<file path="config.mk">
export PLATFORM = ihp-sg13g2
export DESIGN_NAME = decode_fetch_stage_flat
export DESIGN_NICKNAME = d
export VERILOG_FILES = /design/src/rtl/decode_fetch_stage_pkg.sv /design/src/rtl/decode_fetch_stage_if.sv /design/src/rtl/decode_fetch_stage_operand_needs.sv /design/src/rtl/decode_fetch_stage.sv /design/src/flat_wrapper.sv
export SDC_FILE = /design/constraint.sdc
export NUM_CORES = 1
export LEC_CHECK = 0
export BUFFER_PORTS_ARGS = -buffer_cell sg13g2_buf_2
export CELL_PAD_IN_SITES_DETAIL_PLACEMENT = 1
export CELL_PAD_IN_SITES_GLOBAL_PLACEMENT = 1
export CORE_ASPECT_RATIO = 0.5
export CORE_MARGIN = 30
export CORE_UTILIZATION = 33
export DETAILED_ROUTE_END_ITERATION = 10
export PLACE_DENSITY_LB_ADDON = 0.12
export RECOVER_POWER = 25
export SLEW_MARGIN = 25
export SYNTH_ARGS = -nofsm -noshare
export SYNTH_HDL_FRONTEND = slang
export SYNTH_SLANG_ARGS = --single-unit
</file>
<file path="constraint.sdc">
create_clock -name clk -period 1.14 [get_ports clk]
set_clock_uncertainty 0.1 [all_clocks]
set_input_delay 0.285 -clock clk [delete_from_list [all_inputs] [get_ports clk]]
set_output_delay 0.285 -clock clk [all_outputs]
set_load 0.02 [all_outputs]
</file>
<file path="src/rtl/decode_fetch_stage_pkg.sv">
// Shared decode constants and FSM state encoding for the decode/fetch stage.
// Imported by the operand_needs helper and the stage top.
package decode_pkg;

  localparam logic [2:0] OPC_MOV  = 3'b110;
  localparam logic [2:0] OPC_ALU  = 3'b101;
  localparam logic [2:0] OPC_LDR  = 3'b011;
  localparam logic [2:0] OPC_STR  = 3'b100;
  localparam logic [2:0] OPC_HALT = 3'b111;

  localparam logic [1:0] OP_MOVI = 2'b10;
  localparam logic [1:0] OP_MOVR = 2'b00;
  localparam logic [1:0] OP_MVN  = 2'b11;

  typedef enum logic [1:0] {
    S_IDLE = 2'd0,
    S_RD_A = 2'd1,
    S_RD_B = 2'd2,
    S_OUT  = 2'd3
  } state_t;

endpackage

</file>
<file path="src/rtl/decode_fetch_stage_if.sv">
// Instruction-in and decoded-bundle-out handshakes for decode_fetch_stage.
// slave: stage side; master: instruction source / execute side.
interface decode_fetch_stage_if #(
  parameter int DATA_W   = 16,
  parameter int REGSEL_W = 3
);
  logic                in_valid;
  logic                in_ready;
  logic [15:0]         instr;
  logic                out_valid;
  logic                out_ready;
  logic [2:0]          opcode;
  logic [1:0]          op;
  logic [1:0]          shift;
  logic [REGSEL_W-1:0] rn;
  logic [REGSEL_W-1:0] rd;
  logic [REGSEL_W-1:0] rm;
  logic [DATA_W-1:0]   sximm8;
  logic [DATA_W-1:0]   sximm5;
  logic [DATA_W-1:0]   a_val;
  logic [DATA_W-1:0]   b_val;
  logic                illegal;

  modport slave (
    input  in_valid, instr, out_ready,
    output in_ready, out_valid, opcode, op, shift,
    output rn, rd, rm, sximm8, sximm5,
    output a_val, b_val, illegal
  );

  modport master (
    output in_valid, instr, out_ready,
    input  in_ready, out_valid, opcode, op, shift,
    input  rn, rd, rm, sximm8, sximm5,
    input  a_val, b_val, illegal
  );
endinterface

</file>
<file path="src/rtl/decode_fetch_stage_operand_needs.sv">
// Which source registers an opcode/op pair reads, and whether it is legal.
// In: opcode, op. Out: needs_a, needs_b, b_is_rd, illegal.
module operand_needs
  import decode_pkg::*;
(
  input  logic [2:0] opcode,
  input  logic [1:0] op,
  output logic       needs_a,
  output logic       needs_b,
  output logic       b_is_rd,
  output logic       illegal
);

  always_comb begin
    needs_a = 1'b0;
    needs_b = 1'b0;
    b_is_rd = 1'b0;
    illegal = 1'b0;
    case (opcode)
      OPC_MOV: begin
        if (op == OP_MOVR) needs_b = 1'b1;
        else if (op != OP_MOVI) illegal = 1'b1;
      end
      OPC_ALU: begin
        needs_b = 1'b1;
        needs_a = (op != OP_MVN);
      end
      OPC_LDR: needs_a = 1'b1;
      OPC_STR: begin
        needs_a = 1'b1;
        needs_b = 1'b1;
        b_is_rd = 1'b1;
      end
      OPC_HALT: ;
      default: illegal = 1'b1;
    endcase
  end

endmodule

</file>
<file path="src/rtl/decode_fetch_stage.sv">
// Registered decode + operand fetch: captures one instruction, reads rn/rm/rd.
// Ports: clk, reset_n, flush, rf_readnum/rf_data, bus (in + bundle out).
module decode_fetch_stage
  import decode_pkg::*;
#(
  parameter int DATA_W   = 16,
  parameter int REGSEL_W = 3
) (
  input  logic                clk,
  input  logic                reset_n,
  input  logic                flush,
  output logic [REGSEL_W-1:0] rf_readnum,
  input  logic [DATA_W-1:0]   rf_data,
  decode_fetch_stage_if.slave bus
);

  state_t            r_state;
  state_t            w_next;
  logic [15:0]       r_ir;
  logic [DATA_W-1:0] r_a;
  logic [DATA_W-1:0] r_b;
  logic [15:0]       w_dec;
  logic              w_need_a;
  logic              w_need_b;
  logic              w_b_is_rd;
  logic              w_ill;

  // In IDLE the next state depends on the word being offered, not the IR.
  assign w_dec = (r_state == S_IDLE) ? bus.instr : r_ir;

  operand_needs u_needs (
    .opcode  (w_dec[15:13]),
    .op      (w_dec[12:11]),
    .needs_a (w_need_a),
    .needs_b (w_need_b),
    .b_is_rd (w_b_is_rd),
    .illegal (w_ill)
  );

  always_ff @(posedge clk or negedge reset_n) begin
    if (!reset_n) r_state <= S_IDLE;
    else          r_state <= w_next;
  end

  always_comb begin
    w_next = r_state;
    unique case (r_state)
      S_IDLE:
        if (bus.in_valid)
          w_next = w_need_a ? S_RD_A :
                   w_need_b ? S_RD_B : S_OUT;
      S_RD_A: w_next = w_need_b ? S_RD_B : S_OUT;
      S_RD_B: w_next = S_OUT;
      S_OUT:  if (bus.out_ready) w_next = S_IDLE;
    endcase
    if (flush) w_next = S_IDLE;
  end

  always_ff @(posedge clk or negedge reset_n) begin
    if (!reset_n) begin
      r_ir <= '0;
      r_a  <= '0;
      r_b  <= '0;
    end else if (flush) begin
      r_a <= '0;
      r_b <= '0;
    end else begin
      unique case (r_state)
        S_IDLE:
          if (bus.in_valid) begin
            r_ir <= bus.instr;
            r_a  <= '0;
            r_b  <= '0;
          end
        S_RD_A: r_a <= rf_data;
        S_RD_B: r_b <= rf_data;
        S_OUT: ;
      endcase
    end
  end

  always_comb begin
    rf_readnum = '0;
    unique case (1'b1)
      r_state == S_RD_A:
        rf_readnum = REGSEL_W'(r_ir[10:8]);
      r_state == S_RD_B:
        rf_readnum = w_b_is_rd ? REGSEL_W'(r_ir[7:5])
                               : REGSEL_W'(r_ir[2:0]);
      default: ;
    endcase
  end

  assign bus.in_ready  = (r_state == S_IDLE);
  assign bus.out_valid = (r_state == S_OUT);
  // Reset IR decodes as opcode 000; only flag illegal on a real bundle.
  assign bus.illegal   = bus.out_valid & w_ill;
  assign bus.opcode    = r_ir[15:13];
  assign bus.op        = r_ir[12:11];
  assign bus.shift     = r_ir[4:3];
  assign bus.rn        = REGSEL_W'(r_ir[10:8]);
  assign bus.rd        = REGSEL_W'(r_ir[7:5]);
  assign bus.rm        = REGSEL_W'(r_ir[2:0]);
  assign bus.sximm8    = DATA_W'($signed(r_ir[7:0]));
  assign bus.sximm5    = DATA_W'($signed(r_ir[4:0]));
  assign bus.a_val     = r_a;
  assign bus.b_val     = r_b;

endmodule

</file>
<file path="src/flat_wrapper.sv">
// flat-port wrapper written by rule: the top's interface ports become plain ports
module decode_fetch_stage_flat import decode_pkg::*;
#(
  parameter int DATA_W   = 16,
  parameter int REGSEL_W = 3
)
  (clk, reset_n, flush, rf_readnum, rf_data, bus_in_valid, bus_instr, bus_out_ready, bus_in_ready, bus_out_valid, bus_opcode, bus_op, bus_shift, bus_rn, bus_rd, bus_rm, bus_sximm8, bus_sximm5, bus_a_val, bus_b_val, bus_illegal);
  decode_fetch_stage_if #(.DATA_W(DATA_W), .REGSEL_W(REGSEL_W)) bus_i ();
  input  logic clk;
  input  logic reset_n;
  input  logic flush;
  output logic [REGSEL_W-1:0] rf_readnum;
  input  logic [DATA_W-1:0] rf_data;
  input wire logic [$bits(bus_i.in_valid)-1:0] bus_in_valid;
  input wire logic [$bits(bus_i.instr)-1:0] bus_instr;
  input wire logic [$bits(bus_i.out_ready)-1:0] bus_out_ready;
  output wire logic [$bits(bus_i.in_ready)-1:0] bus_in_ready;
  output wire logic [$bits(bus_i.out_valid)-1:0] bus_out_valid;
  output wire logic [$bits(bus_i.opcode)-1:0] bus_opcode;
  output wire logic [$bits(bus_i.op)-1:0] bus_op;
  output wire logic [$bits(bus_i.shift)-1:0] bus_shift;
  output wire logic [$bits(bus_i.rn)-1:0] bus_rn;
  output wire logic [$bits(bus_i.rd)-1:0] bus_rd;
  output wire logic [$bits(bus_i.rm)-1:0] bus_rm;
  output wire logic [$bits(bus_i.sximm8)-1:0] bus_sximm8;
  output wire logic [$bits(bus_i.sximm5)-1:0] bus_sximm5;
  output wire logic [$bits(bus_i.a_val)-1:0] bus_a_val;
  output wire logic [$bits(bus_i.b_val)-1:0] bus_b_val;
  output wire logic [$bits(bus_i.illegal)-1:0] bus_illegal;
  assign bus_i.in_valid = bus_in_valid;
  assign bus_i.instr = bus_instr;
  assign bus_i.out_ready = bus_out_ready;
  assign bus_in_ready = bus_i.in_ready;
  assign bus_out_valid = bus_i.out_valid;
  assign bus_opcode = bus_i.opcode;
  assign bus_op = bus_i.op;
  assign bus_shift = bus_i.shift;
  assign bus_rn = bus_i.rn;
  assign bus_rd = bus_i.rd;
  assign bus_rm = bus_i.rm;
  assign bus_sximm8 = bus_i.sximm8;
  assign bus_sximm5 = bus_i.sximm5;
  assign bus_a_val = bus_i.a_val;
  assign bus_b_val = bus_i.b_val;
  assign bus_illegal = bus_i.illegal;
  decode_fetch_stage #(.DATA_W(DATA_W), .REGSEL_W(REGSEL_W)) u_core (.clk(clk), .reset_n(reset_n), .flush(flush), .rf_readnum(rf_readnum), .rf_data(rf_data), .bus(bus_i));
endmodule
</file>
==> run summary, run 1 <==
SETUP PATH
----------------------------------------------------------------------------------------
Critical path fanouts, max                                                             3
Worst setup path class                                                      register to output pin
Slowest library cell on the worst path                                      sg13g2_dfrbpq_2
Worst Path Required                                                              0.75 ns
Arrival @ worst endpoint                                                         1.11 ns
Capturing element type of the critical path                                   output pin
R2R cell count                                                                        10
Cells traversed along the worst timing path                                 o21ai_1 > nor3_1 > nor2_2 > mux2_1 > a21o_1 > buf_2
Setup crit start kind                                                           register
Peak per-stage delay on the critical path                                        0.19 ns

CTS
----------------------------------------------------------------------------------------
TritonCTS sink count                                                                  50
CTS tree                                                                           built
Num CTS Buffers                                                                        9
Clock Root Buffer                                                           sg13g2_buf_8
Largest buffer count on any clock path                                                 2
CTS H-Tree Depth                                                                       3
Worst-Skew Late Latency                                                          0.17 ns
Clk slew on worst S/H paths                                                      0.03 ns

GLOBAL ROUTING
----------------------------------------------------------------------------------------
Number of global-route vias before repair                                           2373
Overall routing resource usage                                                     5.42%
Antenna violations before repair                                                       0
Global-route congestion overflow total                                                 0
First-pass GRT wire length                                                       18.5 mm
Largest net degree at the start of global routing                                      9

STA
----------------------------------------------------------------------------------------
Unrepaired setup endpoints after global routing                                      yes
Final setup margin                                                             -0.356 ns
Slew at the pin closest to its max-slew limit                                   0.240 ns
Setup violators final                                                                 42
Max-fanout violation count                                                             0
Number of endpoints with negative hold slack in the final report                       0
Max-slew headroom at the worst pin                                                 90.4%
Final setup TNS                                                                 -3.00 ns
Number of pins exceeding their max-slew limit in the final report                      0
Portion of the clock cycle consumed by the worst path in the final layout           131%
Maximum clock rate                                                             0.669 GHz
WHS                                                                             0.203 ns
Time the worst path needs with I/O delays and setup                              1.50 ns

MIN PATH
----------------------------------------------------------------------------------------
Worst Hold Class                                                            primary input to register
Worst Hold Path Cells                                                                  2

DETAILED ROUTING
----------------------------------------------------------------------------------------
TritonRoute pass-1 iters                                                               4
Via count                                                                           2100
ANT nets after route                                                                   0
Post-DR vias/cell                                                                   5.40
Post-detailed-routing wire length                                                12.8 mm
Violation count after the first detailed-routing iteration                            63
Wire per inst                                                                    32.9 um
Count of unresolved DRC violations after routing                                       0

FLOORPLAN
----------------------------------------------------------------------------------------
Area of the core                                                            0.0127 sq mm
Row count                                                                             21
Die height                                                                        140 um
Ports                                                                                123
Effective utilization at floorplan                                                 33.4%
Die Wd                                                                            220 um
Tapcells inserted                                                                      0
Die Footprint                                                               0.0309 sq mm

PLACED DESIGN
----------------------------------------------------------------------------------------
Port-buffer cells                                                                    122
Final HPWL from detailed placement                                               10.6 mm
Placed Cells incl. Taps                                                              352
Setup WS pre-CTS                                                               -0.261 ns
Weighted congestion at the end of routability-driven global placement              0.590
Placed Instance Area                                                        0.00538 sq mm

YOSYS
----------------------------------------------------------------------------------------
Fraction of post-synthesis cell area in the top cell type by area                  57.8%
Top cell type by total area after synthesis                                 sg13g2_dfrbpq_1
Commonest cells in the synthesized netlist                                  sg13g2_dfrbpq_1, sg13g2_buf_1, sg13g2_nor2_1
Sequential element share of the synthesized area                                   57.8%
Mean instance size in the synthesized netlist                                 18.6 sq um
Combinational family with the most area after synthesis                     simple AND/OR/NAND/NOR gates
Synth Cell Area                                                             0.00424 sq mm
Simple-gate share of the synthesized area                                          12.6%
Multiplexer fraction of the synthesized cell area                                  8.56%
Syn Nets                                                                             265
Largest cells by area after synthesis                                       sg13g2_dfrbpq_1, sg13g2_mux2_1, sg13g2_a22oi_1, sg13g2_buf_1, sg13g2_nor2_1
Most frequently used cell type in the post-synthesis netlist                sg13g2_dfrbpq_1
Fraction of the mapped netlist area in compound gates                              11.5%
Count of different cell masters after synthesis                                       25
Yosys warnings                                                                         1
Gate count of the mapped netlist                                                     228
Top_reg_cell synth                                                          sg13g2_dfrbpq_1
Xor and xnor area share after synthesis                                               0%
Flops & latches, synth                                                                50

CELLS AND AREA
----------------------------------------------------------------------------------------
Area growth from synthesis to final layout                                         45.3%
Total number of nets in the final design                                             422
Filler Cells Inserted                                                                869
Final std cell area, no fill                                                0.00617 sq mm
Fraction of layout cells with a size suffix above 1                                46.3%
Number of diodes                                                                       0
Count of non-filler cells in the finished layout                                     389
Share of the core filled with cells                                                48.6%

RUN STATUS
----------------------------------------------------------------------------------------
Violated checks                                                             negative setup slack
Outcome                                                                     complete, but fails checks

PWR
----------------------------------------------------------------------------------------
Maximum ir drop on the vdd rail                                                  8.51 mV
Static leakage                                                                    422 nW
PnR Total Power                                                                  7.02 mW
Total power divided by cell area                                            1140 mW/mm^2

RUN
----------------------------------------------------------------------------------------
Number of max-cap violations                                                           0

-- state kept, by name, summed over array words and instances (netlist names) --
register / cells
u_core.r_ir: 16
u_core.bus.a_val: 16
u_core.r_state: 2
u_core.bus.b_val: 16
-- area by class of cell --
| type | count | area (sq um) | share of cell area (%) |
|---|---|---|---|
| Sequential cell | 50 | 2450 | 39.8 |
| Clock inverter | 6 | 32.7 | 0.530 |
| Inverter | 4 | 41.7 | 0.677 |
| Timing Repair Buffer | 192 | 2010 | 32.5 |
| Multi-Input combinational cell | 128 | 1420 | 23.0 |
| Clock buffer | 9 | 212 | 3.44 |
-- worst paths after layout --
kind / end / startpoint / slack, ns
worst min-delay path: u_core.r_ir[5]$_DFFE_PN0P_ / bus_instr[5] / 0.20
max in group asynchronous: u_core.bus.b_val[14]$_DFFE_PN0P_ / reset_n / 0.15
worst max register to register: u_core.r_state[0]$_DFFE_PN0P_ / u_core.r_state[1]$_DFFE_PN0P_ / -0.20
worst min register to register: u_core.bus.b_val[12]$_DFFE_PN0P_ / u_core.bus.b_val[12]$_DFFE_PN0P_ / 0.20
worst max-delay path: rf_readnum[0] / u_core.r_state[1]$_DFFE_PN0P_ / -0.36
min in group asynchronous: u_core.r_ir[3]$_DFFE_PN0P_ / reset_n / 0.29
-- cells in the final DEF, fill, tap and decap left out --
cell             Yosys  routed
sg13g2_nor2_2        2       6
sg13g2_nand3_1       1       1
sg13g2_buf_4         2       4
sg13g2_or3_2         1       1
sg13g2_nand2b_1      6       6
sg13g2_and2_1        5       4
sg13g2_and3_1        1       1
sg13g2_inv_4         1       1
sg13g2_and2_2        0       1
sg13g2_inv_8         0       1
sg13g2_a21oi_2       0       1
sg13g2_nor4_1        3       2
sg13g2_mux2_1       20      20
sg13g2_nor3_2        1       1
sg13g2_a22oi_1      33      33
sg13g2_nor4_2        0       1
sg13g2_buf_8         2      28
sg13g2_a221oi_1      1       1
sg13g2_or2_1         1       1
sg13g2_nor2b_1       1       1
sg13g2_nand3b_1      1       1
sg13g2_nor3_1        3       3
sg13g2_buf_2         0     130
sg13g2_buf_16        0       1
sg13g2_a21o_1        4       4
sg13g2_a21oi_1       3       2
sg13g2_inv_1         3       7
sg13g2_nor2_1       37      33
sg13g2_dfrbpq_1     50      47
sg13g2_o21ai_1       4       4
sg13g2_dfrbpq_2      0       3
sg13g2_inv_2         0       1
sg13g2_buf_1        42      38
-- critical path: cells and delay by family (launching register included) --
kind	cells	cell delay [ns]
buf+inv	1	0.10
simple gates	2	0.19
flops	1	0.19
mux	1	0.19
compound gates	2	0.26
-- kinds of logic (layout without fill, tap and decap cells) --
| kind of cell | after synthesis | after routing |
|---|---|---|
| compound gates | 45 | 45 |
| mux | 20 | 20 |
| simple gates | 63 | 63 |
| flops | 50 | 50 |
| buf+inv | 50 | 211 |
-- repair_timing --
| action | CTS | global route |
|---|---|---|
| pin swaps | 10 | 6 |
| resized for setup | 31 | 33 |
| hold buffers | 0 | 0 |
| setup buffers | 15 | 11 |
| endpoints found under the setup margin | 52 | 70 |
-- power breakdown --
| group | internal (mW) | switching, mW | total, mW |
|---|---|---|---|
| combinational | 1.34 | 1.50 | 2.84 |
| sequential | 2.92 | 0.213 | 3.14 |
| clock | 0.597 | 0.445 | 1.04 |
| total | 4.86 | 2.16 | 7.02 |
-- layer usage --
metal / vias to the layer above / wire, um / track usage, %
Metal2: 971 / 7350 / 13.9
Metal1: 1123 / - / -
Metal5: - / 0 / 0
Metal4: 0 / 40 / 0
Metal3: 6 / 5430 / 8.41
No activity file was read; power rests on OpenSTA's default activity.
==> run 2, diff against run 1 <==
- CORE_UTILIZATION: 33 -> 37
- SKIP_CTS_REPAIR_TIMING: not set -> 1
- clock period: 1.14 -> 1.5 ns (I/O delays scaled with it)
==> run 2 against run 1 <==
Compared with the run above: the run still ends with negative setup slack unresolved; via count decreased by 4.0%; clock power fell by 24%; sequential power shrank 25%; critical path type unchanged; critical path depth stayed put; highest routed layer unchanged; largest cell class unchanged.
==> run summary, run 2 (synthesis results as in run 1) <==
PLACED DESIGN
----------------------------------------------------------------------------------------
Placed Instance Area                                                        0.00530 sq mm   -1.5%
Final HPWL from detailed placement                                               10.3 mm   -2.6%
Placed Cells incl. Taps                                                              344   -2.3%
Setup WS pre-CTS                                                               -0.146 ns   +0.114 ns
Weighted congestion at the end of routability-driven global placement              0.579   -1.9%
Port-buffer cells                                                                    122   unchanged

GLOBAL ROUTING
----------------------------------------------------------------------------------------
First-pass GRT wire length                                                       17.3 mm   -6.0%
Global-route congestion overflow total                                                 0   unchanged
Antenna violations before repair                                                       0   unchanged
Largest net degree at the start of global routing                                      9   unchanged
Overall routing resource usage                                                     5.63%   +0.21 points
Number of global-route vias before repair                                           2281   -3.9%

STA
----------------------------------------------------------------------------------------
Max-slew headroom at the worst pin                                                 84.5%   -6.0 points
Number of pins exceeding their max-slew limit in the final report                      0   unchanged
Maximum clock rate                                                             0.628 GHz
Slew at the pin closest to its max-slew limit                                   0.390 ns   +0.150 ns
WHS                                                                             0.205 ns   +0.00207 ns
Time the worst path needs with I/O delays and setup                              1.59 ns
Portion of the clock cycle consumed by the worst path in the final layout           106%
Setup violators final                                                                  3   -93%
Final setup margin                                                            -0.0922 ns   +0.264 ns
Unrepaired setup endpoints after global routing                                      yes
Number of endpoints with negative hold slack in the final report                       0   unchanged
Max-fanout violation count                                                             0   unchanged

FLOORPLAN
----------------------------------------------------------------------------------------
Ports                                                                                123   unchanged
Row count                                                                             19   -9.5%
Die Wd                                                                            211 um   -4.0%
Effective utilization at floorplan                                                 39.2%   +5.8 points
Die height                                                                        136 um   -3.2%
Area of the core                                                            0.0108 sq mm   -15%
Die Footprint                                                               0.0287 sq mm   -7.1%
Tapcells inserted                                                                      0   unchanged

MIN PATH
----------------------------------------------------------------------------------------
Origin of the worst min-delay path                                          u_core.bus.a_val[8]$_DFFE_PN0P_
Worst Hold Class                                                            register to register

PWR
----------------------------------------------------------------------------------------
Total power divided by cell area                                             895 mW/mm^2   -21%
Maximum ir drop on the vdd rail                                                  7.99 mV   -6.2%
Static leakage                                                                    330 nW   -22%

CELLS AND AREA
----------------------------------------------------------------------------------------
Area growth from synthesis to final layout                                         31.6%
Number of diodes                                                                       0   unchanged
Final std cell area, no fill                                                0.00558 sq mm   -9.5%
Register area                                                               0.00245 sq mm   about the same
Filler Cells Inserted                                                                737   -15%
Total number of nets in the final design                                             393   -6.9%
Count of non-filler cells in the finished layout                                     360   -7.5%
Fraction of layout cells with a size suffix above 1                                39.4%   -6.8 points
Area of the multi-input gates                                               0.00139 sq mm   -2.0%
Leading cell type in the layout, fill and taps excluded                     sg13g2_buf_2
Most used cells in the layout excluding fill and tap cells                  sg13g2_buf_2, sg13g2_dfrbpq_1, sg13g2_buf_1

SETUP PATH
----------------------------------------------------------------------------------------
Worst setup path class                                                      register to output pin
Arrival @ worst endpoint                                                         1.12 ns   about the same
Setup crit start kind                                                           register
Start point of the critical path                                            u_core.r_state[0]$_DFFE_PN0P_
Worst reg2reg startpoint                                                    u_core.r_state[1]$_DFFE_PN0P_
Worst Path Required                                                              1.02 ns   +0.27 ns
Capturing element type of the critical path                                   output pin
Critical path fanouts, max                                                             3   unchanged

DETAILED ROUTING
----------------------------------------------------------------------------------------
Violation count after the first detailed-routing iteration                           118   +87%
Count of unresolved DRC violations after routing                                       0   unchanged
Wire per inst                                                                    34.1 um   +3.7%
TritonRoute pass-1 iters                                                               4   unchanged
Via count                                                                           2015   -4.0%
Post-DR vias/cell                                                                   5.60   +3.7%
ANT nets after route                                                                   0   unchanged
Post-detailed-routing wire length                                                12.3 mm   -4.1%

RUN
----------------------------------------------------------------------------------------
Number of max-cap violations                                                           0   unchanged

CTS
----------------------------------------------------------------------------------------
Num CTS Buffers                                                                        9   unchanged
CTS H-Tree Depth                                                                       3   unchanged
CTS tree                                                                           built
Clk slew on worst S/H paths                                                      0.03 ns   about the same
TritonCTS sink count                                                                  50   unchanged
Worst-Skew Late Latency                                                          0.17 ns   about the same
Clock Root Buffer                                                           sg13g2_buf_8
Largest buffer count on any clock path                                                 2   unchanged

RUN STATUS
----------------------------------------------------------------------------------------
Outcome                                                                     complete, but fails checks
Violated checks                                                             negative setup slack

-- run 2: cell types whose count changed in the layout (fill, tap and decap cells not counted), sizes merged --
cell | before | now
buf | 201 | 172
-- run 2: path summary, 6_finish.rpt --
kind	to	slack (ns)	depth (start not counted)
worst min-delay path	u_core.bus.a_val[8]$_DFFE_PN0P_	0.21	2
max in group asynchronous	u_core.bus.a_val[5]$_DFFE_PN0P_	0.34	3
min in group asynchronous	u_core.r_ir[1]$_DFFE_PN0P_	0.41	1
worst max register to register	u_core.r_ir[6]$_DFFE_PN0P_	0.15	6
worst max-delay path	rf_readnum[0]	-0.09	6
worst min register to register	u_core.bus.a_val[8]$_DFFE_PN0P_	0.21	2
-- run 2: area by class of cell --
cell class / count / share of cell area, %
sequential: 50 / 44.0
multi-input combinational: 128 / 24.9
timing repair buffer: 163 / 26.3
clock buffer: 9 / 3.80
inverter: 4 / 0.488
clock inverter: 6 / 0.585
-- run 2: metrics by stage --
step	setup TNS [ns]	total power [mW]	utilization [%]
3_3_place_gp	-0.363	4.19	48.9
3_5_place_dp	-0.408	4.22	48.9
2_1_floorplan	0	3.47	-
5_1_grt	-0.402	5.24	51.6
6_report	-0.200	4.99	51.6
4_1_cts	-0.456	5.02	51.2
-- run 2: where the power goes --
part / total, mW / switching [mW] / internal, mW
clock network: 0.790 / 0.336 / 0.454
registers: 2.37 / 0.156 / 2.22
logic: 1.83 / 1.07 / 0.762
-- run 2: metal layers --
metal | part of all wire, % | up-vias | GRT usage, % | wire length [um]
Metal1 | - | 1060 | - | -
Metal2 | 54 | 945 | 13.9 | 6690
Metal3 | 45 | 10 | 9.22 | 5580
Metal4 | 0.20 | 0 | 0 | 24
Metal5 | 0 | - | 0 | 0
-- run 2: critical path, stage by stage (launching register included) --
cell,delay (ns)
sg13g2_dfrbpq_2,0.19
sg13g2_o21ai_1,0.13
sg13g2_nor3_1,0.07
sg13g2_nor2_2,0.11
sg13g2_mux2_1,0.20
sg13g2_a21o_1,0.15
sg13g2_buf_8,0.09
